$ cat config.mk
export PLATFORM = ihp-sg13g2
export DESIGN_NAME = unary_stream_encoder_flat
export DESIGN_NICKNAME = d
export VERILOG_FILES = /design/src/rtl/unary_stream_encoder_if.sv /design/src/rtl/unary_stream_encoder.sv /design/src/flat_wrapper.sv
export SDC_FILE = /design/constraint.sdc
export NUM_CORES = 1
export LEC_CHECK = 0
export BUFFER_PORTS_ARGS = -buffer_cell sg13g2_buf_2
export CORE_UTILIZATION = 47
export DETAILED_ROUTE_END_ITERATION = 8
export GPL_ROUTABILITY_DRIVEN = 0
export PLACE_DENSITY = 0.68
export SYNTH_ARGS = -nofsm -noshare
export SYNTH_HDL_FRONTEND = slang
export SYNTH_SLANG_ARGS = --single-unit
export TNS_END_PERCENT = 30
$ cat constraint.sdc
create_clock -name clk -period 2.1 [get_ports clk]
set_input_delay 0.42 -clock clk [delete_from_list [all_inputs] [get_ports clk]]
set_output_delay 0.42 -clock clk [all_outputs]
set_load 0.05 [all_outputs]
$ cat src/rtl/unary_stream_encoder_if.sv
// -----------------------------------------------------------------------------
// unary_stream_encoder_if
//
// Purpose:
//    Bundles the load handshake, the stall request and the unary operand
//    stream of the unary_stream_encoder into one interface so the encoder, its
//    upstream loader and its downstream unary arithmetic consumer can share a
//    single connection.
//
// Parameters:
//    INPUT_WIDTH  - stream length N in qualified bits.
//    COUNT_WIDTH  - width of value / ones_sent / bits_sent. Must match the
//                   encoder instance this interface is bound to.
//
// Signals:
//    value      - number of ones to encode (clamped to N inside the encoder).
//    mode       - 0 = evenly spread ones, 1 = thermometer (ones first).
//    load       - start request, taken only while in_ready is high.
//    hold       - stall request; freezes the stream while high.
//    in_ready   - encoder idle and able to accept load.
//    a          - stream bit, meaningful only while ready is high.
//    ready      - stream qualifier for the downstream unit.
//    done       - one-cycle pulse after the last bit of a stream.
//    ones_sent  - ones emitted so far in the current stream.
//    bits_sent  - bits emitted so far in the current stream.
//
// Modports:
//    master  - upstream side: drives value/mode/load/hold, observes the rest.
//    slave   - the encoder itself.
//    monitor - passive observer (e.g. downstream consumer or checker).
// -----------------------------------------------------------------------------
interface unary_stream_encoder_if #(
   parameter int INPUT_WIDTH = 32,
   parameter int COUNT_WIDTH = $clog2(INPUT_WIDTH + 1)
);

   logic [COUNT_WIDTH-1:0] value;
   logic                   mode;
   logic                   load;
   logic                   hold;
   logic                   in_ready;
   logic                   a;
   logic                   ready;
   logic                   done;
   logic [COUNT_WIDTH-1:0] ones_sent;
   logic [COUNT_WIDTH-1:0] bits_sent;

   modport master (
      output value,
      output mode,
      output load,
      output hold,
      input  in_ready,
      input  a,
      input  ready,
      input  done,
      input  ones_sent,
      input  bits_sent
   );

   modport slave (
      input  value,
      input  mode,
      input  load,
      input  hold,
      output in_ready,
      output a,
      output ready,
      output done,
      output ones_sent,
      output bits_sent
   );

   modport monitor (
      input value,
      input mode,
      input load,
      input hold,
      input in_ready,
      input a,
      input ready,
      input done,
      input ones_sent,
      input bits_sent
   );

endinterface : unary_stream_encoder_if

$ cat src/rtl/unary_stream_encoder.sv
// -----------------------------------------------------------------------------
// unary_stream_encoder
//
// Purpose:
//    Binary-to-unary bitstream transmitter. A binary count v (clamped to N) is
//    accepted through a load handshake and turned into exactly N qualified
//    bits (a qualified by ready) that contain exactly v ones. The ones are
//    either spread evenly with a Bresenham accumulator or packed first as a
//    thermometer code. Evenly spread streams let downstream bound-tracking
//    unary units converge on good early estimates.
//
// Parameters:
//    INPUT_WIDTH  - stream length N (default 32).
//    COUNT_WIDTH  - width of counts and of value (default clog2(N+1)); must
//                   match the parameter of the connected interface.
//
// Ports:
//    clk    - single clock, all state changes on the rising edge.
//    reset  - synchronous, active-low; wins over load and hold.
//    bus    - unary_stream_encoder_if.slave:
//               inputs  value, mode, load, hold
//               outputs in_ready (combinational, high in IDLE),
//                       a, ready, done, ones_sent, bits_sent (registered)
//
// Timing (no stalls), load accepted at edge t:
//    ready high after edges t+1 .. t+N, done high after edge t+N+1, in which
//    cycle in_ready is already high again. Each stalled edge adds one cycle.
// -----------------------------------------------------------------------------
module unary_stream_encoder #(
   parameter int INPUT_WIDTH = 32,
   parameter int COUNT_WIDTH = $clog2(INPUT_WIDTH + 1)
) (
   input  logic                   clk,
   input  logic                   reset,
   unary_stream_encoder_if.slave  bus
);

   // --------------------------------------------------------------------------
   // Constants
   // --------------------------------------------------------------------------
   // N in the count width (used for clamping and the thermometer compare) and
   // in the accumulator width (one bit wider, used by the Bresenham step).
   localparam logic [COUNT_WIDTH-1:0] N_CNT    = COUNT_WIDTH'(INPUT_WIDTH);
   localparam logic [COUNT_WIDTH:0]   N_ACC    = (COUNT_WIDTH + 1)'(INPUT_WIDTH);
   localparam logic [COUNT_WIDTH-1:0] LAST_IDX = COUNT_WIDTH'(INPUT_WIDTH - 1);
   // Starting the accumulator at N/2 rounds the spread to the nearest slot,
   // so after k bits ones_sent = floor((floor(N/2) + k*v) / N).
   localparam logic [COUNT_WIDTH:0]   ACC_INIT = (COUNT_WIDTH + 1)'(INPUT_WIDTH / 2);
   localparam logic [COUNT_WIDTH-1:0] CNT_ONE  = COUNT_WIDTH'(1);

   // --------------------------------------------------------------------------
   // State encoding
   // --------------------------------------------------------------------------
   typedef enum logic [1:0] {
      ST_IDLE   = 2'd0,
      ST_STREAM = 2'd1,
      ST_DONE   = 2'd2
   } state_t;

   // --------------------------------------------------------------------------
   // Registers
   // --------------------------------------------------------------------------
   state_t                 r_state;
   logic [COUNT_WIDTH-1:0] r_v;          // latched, clamped count of ones
   logic                   r_mode;       // latched spread mode
   logic [COUNT_WIDTH:0]   r_acc;        // Bresenham error accumulator
   logic [COUNT_WIDTH-1:0] r_bits_sent;
   logic [COUNT_WIDTH-1:0] r_ones_sent;
   logic                   r_a;
   logic                   r_ready;
   logic                   r_done;

   // --------------------------------------------------------------------------
   // Next-state wires
   // --------------------------------------------------------------------------
   state_t                 w_state_next;
   logic [COUNT_WIDTH-1:0] w_v_next;
   logic                   w_mode_next;
   logic [COUNT_WIDTH:0]   w_acc_next;
   logic [COUNT_WIDTH-1:0] w_bits_sent_next;
   logic [COUNT_WIDTH-1:0] w_ones_sent_next;
   logic                   w_a_next;
   logic                   w_ready_next;
   logic                   w_done_next;

   // --------------------------------------------------------------------------
   // Datapath helpers
   // --------------------------------------------------------------------------
   logic [COUNT_WIDTH-1:0] w_v_clamped;
   logic [COUNT_WIDTH:0]   w_sum;
   logic                   w_even_bit;
   logic [COUNT_WIDTH:0]   w_acc_step;
   logic                   w_therm_bit;
   logic                   w_bit;
   logic                   w_last_bit;

   // Values above N would otherwise overflow the one-per-slot budget; clamp
   // them so the stream saturates to all ones.
   assign w_v_clamped = (bus.value > N_CNT) ? N_CNT : bus.value;

   // Even mode: the accumulator stays below N, v is at most N, so the sum is
   // at most 2N-1 and always fits in COUNT_WIDTH+1 bits.
   assign w_sum      = r_acc + {1'b0, r_v};
   assign w_even_bit = (w_sum >= N_ACC);
   assign w_acc_step = w_even_bit ? (w_sum - N_ACC) : w_sum;

   // Thermometer mode: the first v bits are ones.
   assign w_therm_bit = (r_bits_sent < r_v);

   assign w_bit      = r_mode ? w_therm_bit : w_even_bit;
   assign w_last_bit = (r_bits_sent == LAST_IDX);

   // --------------------------------------------------------------------------
   // Next-state / output logic
   // --------------------------------------------------------------------------
   always_comb begin
      // Hold everything by default; the stream outputs fall to 0 unless a bit
      // is emitted this edge, and done is only ever a single-cycle pulse.
      w_state_next     = r_state;
      w_v_next         = r_v;
      w_mode_next      = r_mode;
      w_acc_next       = r_acc;
      w_bits_sent_next = r_bits_sent;
      w_ones_sent_next = r_ones_sent;
      w_a_next         = 1'b0;
      w_ready_next     = 1'b0;
      w_done_next      = 1'b0;

      case (r_state)
         ST_IDLE: begin
            // hold has no meaning before a stream exists.
            if (bus.load) begin
               w_v_next         = w_v_clamped;
               w_mode_next      = bus.mode;
               w_acc_next       = ACC_INIT;
               w_bits_sent_next = '0;
               w_ones_sent_next = '0;
               w_state_next     = ST_STREAM;
            end
         end

         ST_STREAM: begin
            // A stalled edge emits nothing and freezes the counters, the
            // accumulator and the state, so a stall on the last bit also
            // postpones the move to DONE. load is ignored throughout.
            if (!bus.hold) begin
               w_a_next         = w_bit;
               w_ready_next     = 1'b1;
               w_bits_sent_next = r_bits_sent + CNT_ONE;
               w_ones_sent_next = r_ones_sent + {{(COUNT_WIDTH - 1){1'b0}}, w_bit};
               if (!r_mode) begin
                  w_acc_next = w_acc_step;
               end
               if (w_last_bit) begin
                  w_state_next = ST_DONE;
               end
            end
         end

         ST_DONE: begin
            // Counters keep their final values for inspection until the
            // next load clears them.
            w_done_next  = 1'b1;
            w_state_next = ST_IDLE;
         end

         default: begin
            w_state_next = ST_IDLE;
         end
      endcase
   end

   // --------------------------------------------------------------------------
   // State register
   // --------------------------------------------------------------------------
   always_ff @(posedge clk) begin
      if (!reset) begin
         // A stream cut short by reset is simply abandoned: no done pulse.
         r_state     <= ST_IDLE;
         r_v         <= '0;
         r_mode      <= 1'b0;
         r_acc       <= '0;
         r_bits_sent <= '0;
         r_ones_sent <= '0;
         r_a         <= 1'b0;
         r_ready     <= 1'b0;
         r_done      <= 1'b0;
      end else begin
         r_state     <= w_state_next;
         r_v         <= w_v_next;
         r_mode      <= w_mode_next;
         r_acc       <= w_acc_next;
         r_bits_sent <= w_bits_sent_next;
         r_ones_sent <= w_ones_sent_next;
         r_a         <= w_a_next;
         r_ready     <= w_ready_next;
         r_done      <= w_done_next;
      end
   end

   // --------------------------------------------------------------------------
   // Outputs
   // --------------------------------------------------------------------------
   // in_ready is decoded straight from the state so a load can be accepted in
   // the same cycle that done is high, giving back-to-back streams.
   assign bus.in_ready  = (r_state == ST_IDLE);
   assign bus.a         = r_a;
   assign bus.ready     = r_ready;
   assign bus.done      = r_done;
   assign bus.ones_sent = r_ones_sent;
   assign bus.bits_sent = r_bits_sent;

endmodule : unary_stream_encoder

$ cat src/flat_wrapper.sv
// flat-port wrapper written by rule: the top's interface ports become plain ports
module unary_stream_encoder_flat 
#(
   parameter int INPUT_WIDTH = 32,
   parameter int COUNT_WIDTH = $clog2(INPUT_WIDTH + 1)
)
  (clk, reset, bus_value, bus_mode, bus_load, bus_hold, bus_in_ready, bus_a, bus_ready, bus_done, bus_ones_sent, bus_bits_sent);
  unary_stream_encoder_if #(.INPUT_WIDTH(INPUT_WIDTH), .COUNT_WIDTH(COUNT_WIDTH)) bus_i ();
  input  logic clk;
  input  logic reset;
  input wire logic [$bits(bus_i.value)-1:0] bus_value;
  input wire logic [$bits(bus_i.mode)-1:0] bus_mode;
  input wire logic [$bits(bus_i.load)-1:0] bus_load;
  input wire logic [$bits(bus_i.hold)-1:0] bus_hold;
  output wire logic [$bits(bus_i.in_ready)-1:0] bus_in_ready;
  output wire logic [$bits(bus_i.a)-1:0] bus_a;
  output wire logic [$bits(bus_i.ready)-1:0] bus_ready;
  output wire logic [$bits(bus_i.done)-1:0] bus_done;
  output wire logic [$bits(bus_i.ones_sent)-1:0] bus_ones_sent;
  output wire logic [$bits(bus_i.bits_sent)-1:0] bus_bits_sent;
  assign bus_i.value = bus_value;
  assign bus_i.mode = bus_mode;
  assign bus_i.load = bus_load;
  assign bus_i.hold = bus_hold;
  assign bus_in_ready = bus_i.in_ready;
  assign bus_a = bus_i.a;
  assign bus_ready = bus_i.ready;
  assign bus_done = bus_i.done;
  assign bus_ones_sent = bus_i.ones_sent;
  assign bus_bits_sent = bus_i.bits_sent;
  unary_stream_encoder #(.INPUT_WIDTH(INPUT_WIDTH), .COUNT_WIDTH(COUNT_WIDTH)) u_core (.clk(clk), .reset(reset), .bus(bus_i));
endmodule
# Word-level counts from Yosys, hierarchy flattened
# Cells that the tools add are included.
[op_classes]
n_addsub = 4
n_lt_le_gt_ge = 3
eq_ne = 7
n_mux = 18
n_bitwise = 2
n_reduce_logical = 8
[op_table]
columns = ["op", "n"]
rows = [
  ["7-bit two-way mux", 4],
  ["6-bit two-way mux", 4],
  ["6-bit case mux with 2 select lines", 2],
  ["7-bit case mux with 2 select lines", 1],
  ["7-bit by 6-bit adder with 7-bit output", 1],
  ["7-bit by 6-bit greater-or-equal comparator with 1-bit output (second input constant)", 1],
  ["7-bit by 6-bit subtractor with 7-bit output (second input constant)", 1],
  ["6-bit by 1-bit adder with 6-bit output", 1],
  ["6-bit by 1-bit adder with 6-bit output (second input constant)", 1],
  ["6-bit by 5-bit equality test with 1-bit output (second input constant)", 1],
  ["6-bit > comparator (second input constant)", 1],
  ["6-bit < comparator", 1],
  ["2-bit two-way mux", 3],
  ["2-bit != test (second input constant)", 3],
  ["3-bit AND reduction", 2],
  ["2-bit case mux with 2 select lines", 1],
  ["2-bit AND reduction", 2],
  ["4-bit AND reduction", 1],
  ["1-bit two-way mux", 3],
  ["3-bit OR reduction", 1],
  ["2-bit by 1-bit equality test with 1-bit output (second input constant)", 1],
  ["2-bit equality test (second input constant)", 1],
  ["2-bit logical NOT", 1],
  ["2-bit by 1-bit != test with 1-bit output (second input constant)", 1],
  ["other kinds (2)", 3],
]
[totals]
regBits = 31
output_inout_bits = 16

# Depth between registers and ports, before layout
# Gate-level depths: netlist of the first run.
[logic_depth]
word_depth = 6
depth_mapped = 11
mapped_depth_nobuf = 9

# Worst setup path after synthesis of the first run
# No wires, ideal clock.
[synth_timing]
path_type = "register to register"
start = "register u_core.r_v[1]"
end = "register u_core.r_ones_sent[5] (netlist: u_core.bus.ones_sent[5])"
setup_time_ns = 0.118
t_arrival_ns = 1.429
slack_ns = 0.553
path_stages_with_launch = 11
synth_period_minus_slack_ns = 1.547
path_cell_list = "dfrbpq_1 -> a22oi_1 -> o21ai_1 -> nand4_1 -> and4_1 -> buf_4 -> mux2_1 -> a221oi_1 -> a21o_2 -> nand4_1 -> mux2_1"
[synth_between]
elab_chain_len = 6
[synth_lines]
columns = ["element", "line", "text"]
rows = [
  ["start, declared", "unary_stream_encoder.sv:64", "logic [COUNT_WIDTH-1:0] r_v;"],
  ["start signal, assigned", "unary_stream_encoder.sv:190", "r_v <= w_v_next;"],
  ["7-bit by 6-bit adder with 7-bit output", "unary_stream_encoder.sv:103", "assign w_sum = r_acc + {1'b0, r_v};"],
  ["7-bit by 6-bit greater-or-equal comparator with 1-bit output", "unary_stream_encoder.sv:104", "assign w_even_bit = (w_sum >= N_ACC);"],
  ["1-bit two-way mux (*)", "unary_stream_encoder.sv:110", "assign w_bit = r_mode ? w_therm_bit : w_even_bit;"],
  ["6-bit by 1-bit adder with 6-bit output (*)", "unary_stream_encoder.sv:150", "w_ones_sent_next = r_ones_sent + {{(COUNT_WIDTH - 1){1'b0}}, w_bit};"],
  ["6-bit two-way mux (*)", "unary_stream_encoder.sv:146", "if (!bus.hold) begin"],
  ["6-bit case mux with 2 select lines (*)", "unary_stream_encoder.sv:129", "case (r_state)"],
  ["end signal, assigned", "unary_stream_encoder.sv:194", "r_ones_sent <= w_ones_sent_next;"],
  ["end, declared", "unary_stream_encoder.sv:68", "logic [COUNT_WIDTH-1:0] r_ones_sent;"],
]
# Mark *: on every way between the ends. The rest lies on a longest branch, timed or not. The select of a mux whose other input is x is not followed.
# A chain may end at the register's enable or synchronous reset.

# Worst setup path in the final report of the first run
[layout_timing]
start = "register u_core.r_v[1]"
end = "register u_core.r_ones_sent[2] (netlist: u_core.bus.ones_sent[2])"
# The elaborated chain is that of the path after synthesis.

==> results.tsv, run 1 <==
stage	metric	value	unit
outcome	status	finished clean	
grt	grt_overflow_total	0	
placed_design	port-buffer-count	26	
synth	synth_ff_type	dfrbpq_1	
drt	drc	0	
clock_network	cts-buffers-inserted	9	
clock_network	clk-insertion-delay-late	0.22	ns
critical_path	cpMaxStageDelayCell	dfrbpq_1	
grt	grt_pass1_vias	1632	
pwr	p_leak	205	nW
clock_network	cts_resized	0	
clock_network	clk_pin_slew	0.04	ns
synth	ys_top_cells_by_area	dfrbpq_1 (45%), nor2_1 (6.6%), a21oi_1 (4.0%), o21ai_1 (4.0%), nand2_1 (3.9%)	
grt	grt_start_max_net_pins	9	
sta	max_slew_margin	0.896	
pwr	p_int	1.01	mW
synth	synthDistinctLibCells	28	
final_layout	synthToLayoutAreaGrowth	14.9	%
sta	rsz0062_at_grt	false	
final_layout	final_layout_size_suffix_gt1_frac	0.122	
placed_design	dpl.cell_count	284	
sta	hold_violations	0	
die	rows	22	
grt	antenna_found_initial	0	
final_layout	fin_cells	294	
drt	wl	5790	µm
clock_network	cts_setup_buffers	0	
die	pin_count	27	
clock_network	cts_hold_buf	0	
sta	report.final.setup_viol	0	
synth	synth_top_cell_by_area	dfrbpq_1	
synth	yosysSeqAreaShare	0.449	
final_layout	n_antenna_cell	0	
synth	synth_warnings	1	
critical_path	cp_slowest_stage_delay	0.25	ns
die	die_h	120	µm
pwr	power.total	1.23	mW
die	die_x	120	µm
drt	vias	1627	
die	tapCellCount	0	
grt	grt_pass1_wl	9670	µm
sta	clock_skew	0.00623	ns
worst_hold_path	holdCritPathClass	reg2reg	
critical_path	cp_common_cell	a22oi_1	
synth	syn_inst	229	
clock_network	cts_tree	built	
sta	slew_violations	0	
die	core_area	7030	µm²
drt	postRouteAntennaNets	0	
critical_path	cp-end-kind	register	
synth	synth_top_area_frac	0.449	
sta	setup_tns	0	ns
clock_network	clock-root-buffer	buf_4	
placed_design	post-dp-hpwl	4440	µm
critical_path	worstPathCellList	a22oi_1 -> o21ai_1 -> nand4_1 -> and4_1 -> mux2_1 -> a221oi_1 -> a21o_2 -> buf_1 -> a21o_1 -> a22oi_1	
pwr	ir_drop	2.08	mV
critical_path	worst-endpoint-arrival	1.88	ns
clock_network	cts.sinks	31	
sta	fin_crit	1.79	ns
drt	drtIter0Drc	59	
clock_network	htree_levels	3	
pwr	p_per_area	316	nW/µm²
critical_path	crit_type	reg2reg	
job	cap_violations	0	
sta	drv_fanout	0	
pwr	clkPwrFrac	0.241	
die	initial_core_util	0.482	
pwr	p_sw_frac	0.178	
final_layout	fillers	420	
final_layout	final_nets	306	
clock_network	cts_max_path_buffers	2	
drt	wl_per_cell	19.7	µm
sta	post-route-period-util	0.852	
critical_path	cp.required	2.19	ns
pwr	switchingPower	0.219	mW
grt	grt_use_total	0.0602	
die	die_area	14400	µm²
pwr	p_comb_frac	0.082	
sta	max_freq	559	MHz
drt	drt_pass1_iterations	4	
pwr	power_frac_seq	0.677	
critical_path	cp_max_fo	8	
sta	worst_pin_slew	0.261	ns
synth	syn_area	3380	µm²
synth	synth.avg_cell_area	14.8	µm²
synth	ys_ff_latch	31	
critical_path	startpoint_type	register	
drt	via_per_inst	5.53	
==> routing by layer <==
layer / global-route usage / wire length, µm / vias up
Metal5: 0 / 0 / -
Metal4: 0 / 98 / 0
Metal3: 0.0931 / 2450 / 23
Metal2: 0.155 / 3240 / 702
Metal1: - / - / 902
==> placed cells by master, fill, tap and decap left out, drive strengths merged, types with 10 or more instances in the layout <==
cell     n
o21ai   15
nand2   18
nor3    14
nor2    31
inv     19
a21oi   15
tiehi   31
dfrbpq  31
nand3   13
buf     43
a22oi   10
==> power by group through the flow <==
stage	combinational [mW]	clock, mW	sequential [mW]
3_3_place_gp	0.100	0	0.838
3_5_place_dp	0.101	0	0.839
2_1_floorplan	0.0678	0	0.846
4_1_cts	0.101	0.307	0.830
6_report	0.101	0.296	0.830
5_1_grt	0.114	0.333	0.831
==> final cells by class <==
cell class | instances | area [µm²] | area share
Clock buffer | 9 | 131 | 0.0336
Inverter | 18 | 98.0 | 0.0252
Timing Repair Buffer | 34 | 294 | 0.0756
Multi-Input combinational cell | 170 | 1610 | 0.415
Tie cell | 31 | 225 | 0.0579
Sequential cell | 31 | 1520 | 0.391
Clock inverter | 1 | 5.44 | 0.00140
==> metrics by stage <==
stage	cell area (µm²)	hold WS [ns]	utilization	worst slack [ns]
after floorplan	3600	0.294	-	0.553
after global placement	3750	0.318	0.534	0.407
after detailed placement	3750	0.322	0.534	0.326
after CTS	3890	0.333	0.553	0.316
after global routing	3890	0.357	0.553	0.109
final	3890	0.328	0.553	0.310
==> worst max-delay path, delay by kind of cell (launching register included) <==
| family | cells | cell delay [ns] |
|---|---|---|
| flip-flops | 1 | 0.25 |
| AND/OR/NAND/NOR | 2 | 0.32 |
| multiplexers | 1 | 0.17 |
| buffers and inverters | 1 | 0.12 |
| AO/OA/AOI/OAI | 6 | 0.79 |
==> synthesized netlist by cell type, types with 4 or more instances <==
| master | n |
|---|---|
| xnor2_1 | 4 |
| inv_1 | 18 |
| dfrbpq_1 | 31 |
| a21oi_1 | 15 |
| nand2b_1 | 4 |
| xor2_1 | 6 |
| nor2_1 | 31 |
| nand3_1 | 13 |
| and2_1 | 9 |
| a22oi_1 | 10 |
| nand2_1 | 18 |
| a21o_1 | 7 |
| nand4_1 | 4 |
| buf_8 | 4 |
| nor2b_1 | 7 |
| nor3_1 | 14 |
| o21ai_1 | 15 |
==> sequential cells by signal, summed over array words and instances (netlist names) <==
signal                cells
u_core.r_acc              7
u_core.bus.bits_sent      6
u_core.bus.ones_sent      6
u_core.r_v                6
u_core.r_state            2
u_core.bus.a              1
u_core.bus.done           1
u_core.bus.ready          1
u_core.r_mode             1
==> path summary, 6_finish.rpt <==
path	startpoint	to	slack, ns	cells past startpoint
setup / recovery	u_core.r_v[1]	u_core.bus.ones_sent[2]	0.31	10
hold / removal	u_core.bus.ones_sent[4]	u_core.bus.ones_sent[4]	0.33	2
setup reg to reg	u_core.r_v[1]	u_core.bus.ones_sent[2]	0.31	10
hold reg to reg	u_core.bus.ones_sent[4]	u_core.bus.ones_sent[4]	0.33	2
==> cell families after synthesis <==
kind of cell	share of synthesized area
and+or+nand+nor	0.272
AOI/OAI and AO/OA	0.152
DFF	0.449
xor gates and xnor gates	0.0429
buffers and inverters	0.0719
muxes	0.0107
other	0.00215
(Power assumes the default switching activity.)
==> run 2: changes to the inputs <==
--- a/config.mk
+++ b/config.mk
@@ -6,10 +6,12 @@
 export NUM_CORES = 1
 export LEC_CHECK = 0
 export BUFFER_PORTS_ARGS = -buffer_cell sg13g2_buf_2
+export CORE_MARGIN = 35
 export CORE_UTILIZATION = 47
 export DETAILED_ROUTE_END_ITERATION = 8
 export GPL_ROUTABILITY_DRIVEN = 0
 export PLACE_DENSITY = 0.68
+export SLEW_MARGIN = 20
 export SYNTH_ARGS = -nofsm -noshare
 export SYNTH_HDL_FRONTEND = slang
 export SYNTH_SLANG_ARGS = --single-unit
==> constraint.sdc (replaced) <==
create_clock -name clk -period 2.1 [get_ports clk]
set_input_delay 0.105 -clock clk [delete_from_list [all_inputs] [get_ports clk]]
set_output_delay 0.105 -clock clk [all_outputs]
set_load 0.05 [all_outputs]
==> results.tsv, run 2 (synthesis gave the netlist of run 1 again) <==
stage	metric	value	unit
outcome	status	finished clean	
grt	grt_pass1_vias	1709	
clock_network	cts-buffers-inserted	9	
worst_hold_path	hold_path_depth	3	
drt	drt_pass1_iterations	4	
sta	hold_violations	0	
drt	postRouteAntennaNets	0	
critical_path	crit_family	compound AO/OA/AOI/OAI gates	
clock_network	cts_tree	built	
drt	drc	0	
pwr	ir_drop	4.29	mV
final_layout	final_layout_size_suffix_gt1_frac	0.122	
pwr	p_per_area	315	nW/µm²
sta	post-route-period-util	0.835	
die	pin_count	27	
grt	grt_use_total	0.0391	
critical_path	path_depth	10	
grt	antenna_found_initial	0	
placed_design	post-dp-hpwl	5300	µm
critical_path	crit_type	reg2reg	
final_layout	layout_common_cells	nor2_1 (31), dfrbpq_1 (31), tiehi (31), buf_2 (26), inv_1 (19)	
final_layout	final_nets	307	
clock_network	clk_pin_slew	0.04	ns
placed_design	port-buffer-count	26	
clock_network	cts_setup_buffers	0	
sta	whs	0.0671	ns
grt	grt_overflow_total	0	
final_layout	final_util	0.581	
sta	worst_pin_slew	0.222	ns
clock_network	cts_max_path_buffers	2	
clock_network	cts.sinks	31	
sta	max_freq	570	MHz
drt	vias	1635	
die	core_area	6710	µm²
critical_path	cp_slowest_stage_delay	0.25	ns
clock_network	cts_hold_buf	0	
final_layout	largest_register_ffs	7	
drt	wl_per_cell	22.5	µm
final_layout	top_register	u_core.r_acc	
critical_path	startpoint_type	register	
sta	setup_tns	0	ns
clock_network	cts_resized	0	
critical_path	r2r_cells	10	
final_layout	n_antenna_cell	0	
sta	clock_skew	0.00276	ns
pwr	power.total	1.23	mW
critical_path	cp_max_fo	8	
clock_network	clk-insertion-delay-late	0.22	ns
critical_path	cp-end-kind	register	
pwr	p_leak	186	nW
sta	drv_fanout	0	
critical_path	cp.required	2.19	ns
sta	max_slew_margin	0.911	
die	rows	21	
grt	grt_pass1_wl	10700	µm
die	initial_core_util	0.505	
grt	grt_start_max_net_pins	9	
job	cap_violations	0	
worst_hold_path	holdCritPathClass	in2reg	
die	tapCellCount	0	
critical_path	critPathBufInv	1	
drt	wl	6630	µm
drt	drtIter0Drc	106	
sta	rsz0062_at_grt	false	
critical_path	worst-endpoint-arrival	1.85	ns
critical_path	cpMaxStageDelayCell	dfrbpq_1	
final_layout	synthToLayoutAreaGrowth	15.1	%
clock_network	htree_levels	3	
drt	via_per_inst	5.54	
critical_path	worstPathCellList	a22oi_1 -> o21ai_1 -> nand4_1 -> and4_1 -> mux2_1 -> a221oi_1 -> a21o_2 -> buf_1 -> nand3_1 -> a22oi_1	
clock_network	clock-root-buffer	buf_4	
critical_path	cp_common_cell	a22oi_1	
die	die_h	155	µm
sta	fin_crit	1.75	ns
die	die_area	24000	µm²
die	die_x	155	µm
sta	slew_violations	0	
sta	report.final.setup_viol	0	
run 2: final timing paths:
kind	startpoint	end	slack, ns
worst min register to register	u_core.bus.ones_sent[4]	u_core.bus.ones_sent[4]	0.33
worst max-delay path	u_core.r_v[1]	u_core.bus.ones_sent[4]	0.35
worst max register to register	u_core.r_v[1]	u_core.bus.ones_sent[4]	0.35
worst min-delay path	bus_mode	u_core.r_mode	0.07
run 2: cell type report:
cell class / instances / area [µm²]
clock inverters: 1 / 5.44
repair buffers: 35 / 301
multi-input cells: 170 / 1610
tie cells: 31 / 225
flip-flops and latches: 31 / 1520
inverters: 18 / 98.0
fillers: 387 / 2810
clock buffers: 9 / 131
run 2: per-layer routing:
metal / vias to the layer above / global-route usage / wire length [µm] / part of all wire
Metal1: 910 / - / - / -
Metal2: 697 / 0.0991 / 3780 / 0.57
Metal3: 28 / 0.0613 / 2720 / 0.41
Metal4: 0 / 0 / 132 / 0.020
Metal5: - / 0 / 0 / 0
run 2: through the flow:
| step | std cells | setup WS, ns | area [µm²] |
|---|---|---|---|
| after global routing | 295 | 0.150 | 3890 |
| after global placement | 285 | 0.418 | 3760 |
| final | 295 | 0.346 | 3890 |
| after floorplan | 259 | 0.553 | 3600 |
| after detailed placement | 285 | 0.361 | 3760 |
| after CTS | 295 | 0.350 | 3890 |
run 2: tightest hold or removal path, stage by stage:
cell	delay, ns
buf_2	0.06
nand3_1	0.04
a21oi_1	0.05
run 2: power by group:
part	internal [mW]	switching, mW	total [mW]
sequential	0.818	0.0120	0.830
clock	0.158	0.136	0.293
combinational	0.0319	0.0706	0.103
==> run 3: changes to the inputs <==
--- a/config.mk
+++ b/config.mk
@@ -10,7 +10,7 @@
 export CORE_UTILIZATION = 47
 export DETAILED_ROUTE_END_ITERATION = 8
 export GPL_ROUTABILITY_DRIVEN = 0
-export PLACE_DENSITY = 0.68
+export PLACE_DENSITY = 0.71
 export SLEW_MARGIN = 20
 export SYNTH_ARGS = -nofsm -noshare
 export SYNTH_HDL_FRONTEND = slang
==> constraint.sdc (replaced) <==
create_clock -name clk -period 1.6 [get_ports clk]
set_input_delay 0.08 -clock clk [delete_from_list [all_inputs] [get_ports clk]]
set_output_delay 0.08 -clock clk [all_outputs]
set_load 0.05 [all_outputs]
==> results.tsv, run 3 (synthesis gave the netlist of run 1 again) <==
stage	metric	value	unit
clock_network	htree_levels	3	
drt	wl	6590	µm
clock_network	cts.sinks	31	
critical_path	startpoint_type	register	
final_layout	n_antenna_cell	0	
drt	via_per_inst	5.53	
die	tapCellCount	0	
die	pin_count	27	
clock_network	cts-buffers-inserted	9	
sta	drv_fanout	0	
sta	max_freq	624	MHz
sta	clock_skew	0.00552	ns
final_layout	largest_register_ffs	7	
clock_network	cts_tree	built	
die	die_h	155	µm
pwr	p_comb_frac	0.087	
final_layout	final_layout_size_suffix_gt1_frac	0.129	
drt	drtIter0Drc	118	
clock_network	clk-insertion-delay-late	0.22	ns
outcome	status	finished with violations	
sta	post-route-period-util	1.00	
sta	hold_violations	0	
die	die_x	155	µm
grt	grt_pass1_vias	1694	
grt	antenna_found_initial	0	
drt	postRouteAntennaNets	0	
drt	vias	1710	
job	cap_violations	0	
sta	whs	0.0451	ns
placed_design	port-buffer-count	26	
pwr	switchingPower	0.299	mW
sta	rsz0062_at_grt	true	
placed_design	dp_slack	-0.0473	ns
final_layout	final_nets	321	
clock_network	clk_pin_slew	0.04	ns
die	die_area	24000	µm²
final_layout	top_register	u_core.r_acc	
critical_path	cp_max_fo	4	
clock_network	cts_max_path_buffers	2	
sta	fin_crit	1.60	ns
pwr	p_int	1.33	mW
drt	drt_pass1_iterations	4	
final_layout	final_util	0.598	
critical_path	cp-end-kind	register	
sta	layout_setup_ws	-0.00179	ns
pwr	clkPwrFrac	0.244	
drt	drc	0	
sta	report.final.setup_viol	2	
outcome	failed_checks	negative setup slack	
sta	max_slew_margin	0.861	
sta	worst_pin_slew	0.350	ns
grt	grt_use_total	0.0383	
sta	slew_violations	0	
pwr	p_sw_frac	0.184	
critical_path	cp.required	1.70	ns
worst_hold_path	holdCritPathClass	in2reg	
final_layout	layout_common_cells	nor2_1 (31), tiehi (31), dfrbpq_1 (29), buf_2 (27), buf_1 (21)	
critical_path	worst-endpoint-arrival	1.70	ns
pwr	p_leak	181	nW
pwr	p_per_area	406	nW/µm²
pwr	ir_drop	2.88	mV
pwr	power.total	1.63	mW
critical_path	crit_type	reg2reg	
drt	wl_per_cell	21.3	µm
pwr	power_frac_seq	0.669	
die	initial_core_util	0.505	
clock_network	clock-root-buffer	buf_4	
grt	grt_start_max_net_pins	9	
placed_design	post-dp-hpwl	5160	µm
die	core_area	6710	µm²
die	rows	21	
grt	grt_overflow_total	0	
final_layout	synthToLayoutAreaGrowth	18.4	%
grt	grt_pass1_wl	10400	µm
[run 3: per-stage QoR]
stage,setup TNS [ns],area (µm²),instances
after floorplan,0,3600,259
after global placement,0,3820,294
after detailed placement,-0.156,3820,294
after CTS,0,4000,308
after global routing,-0.554,4010,309
final,-0.00196,4010,309
[run 3: worst paths after layout]
check | start | end | slack (ns) | cells after the start
setup / recovery | u_core.r_acc[1] | u_core.bus.ones_sent[5] | -0.002 | 9
hold / removal | bus_mode | u_core.r_mode | 0.05 | 3
setup reg to reg | u_core.r_acc[1] | u_core.bus.ones_sent[5] | -0.002 | 9
hold reg to reg | u_core.r_v[2] | u_core.r_v[2] | 0.33 | 2
[run 3: repair_timing]
item                                    CTS  global route
hold buffers                              0             0
endpoints found under the setup margin    4             7
setup buffers                             4             1
pin swaps                                 5             5
resized for setup                         2             1
[run 3: power groups by stage]
stage                     Combinational [mW]  Clock (mW)  Sequential (mW)
after floorplan                       0.0889           0             1.11
after global placement                 0.137           0             1.10
after detailed placement               0.138           0             1.10
after CTS                              0.141       0.414             1.09
after global routing                   0.158       0.440             1.09
final                                  0.141       0.398             1.09
[run 3: cell type report]
class                      count  area [µm²]
tie                           31         225
clock buffer                   9         131
inverter                      18        98.0
fill                         387        2700
timing repair buffer          49         412
clock inverter                 1        5.44
multi-input combinational    170        1610
sequential                    31        1520
[run 3: worst max-delay path, stage by stage (launching register included)]
cell and delay, ns:
dfrbpq_2 0.20, a22oi_1 0.10, o21ai_1 0.17, nand4_1 0.16
and4_1 0.12, mux2_1 0.14, a221oi_1 0.16, a21o_2 0.14
nand4_1 0.13, mux2_1 0.16
[run 3: metal layers]
| metal | global-route usage | routed length (µm) | up-vias |
|---|---|---|---|
| Metal1 | - | - | 935 |
| Metal2 | 0.0939 | 3480 | 734 |
| Metal3 | 0.0623 | 2860 | 41 |
| Metal4 | 0 | 244 | 0 |
| Metal5 | 0 | 0 | - |
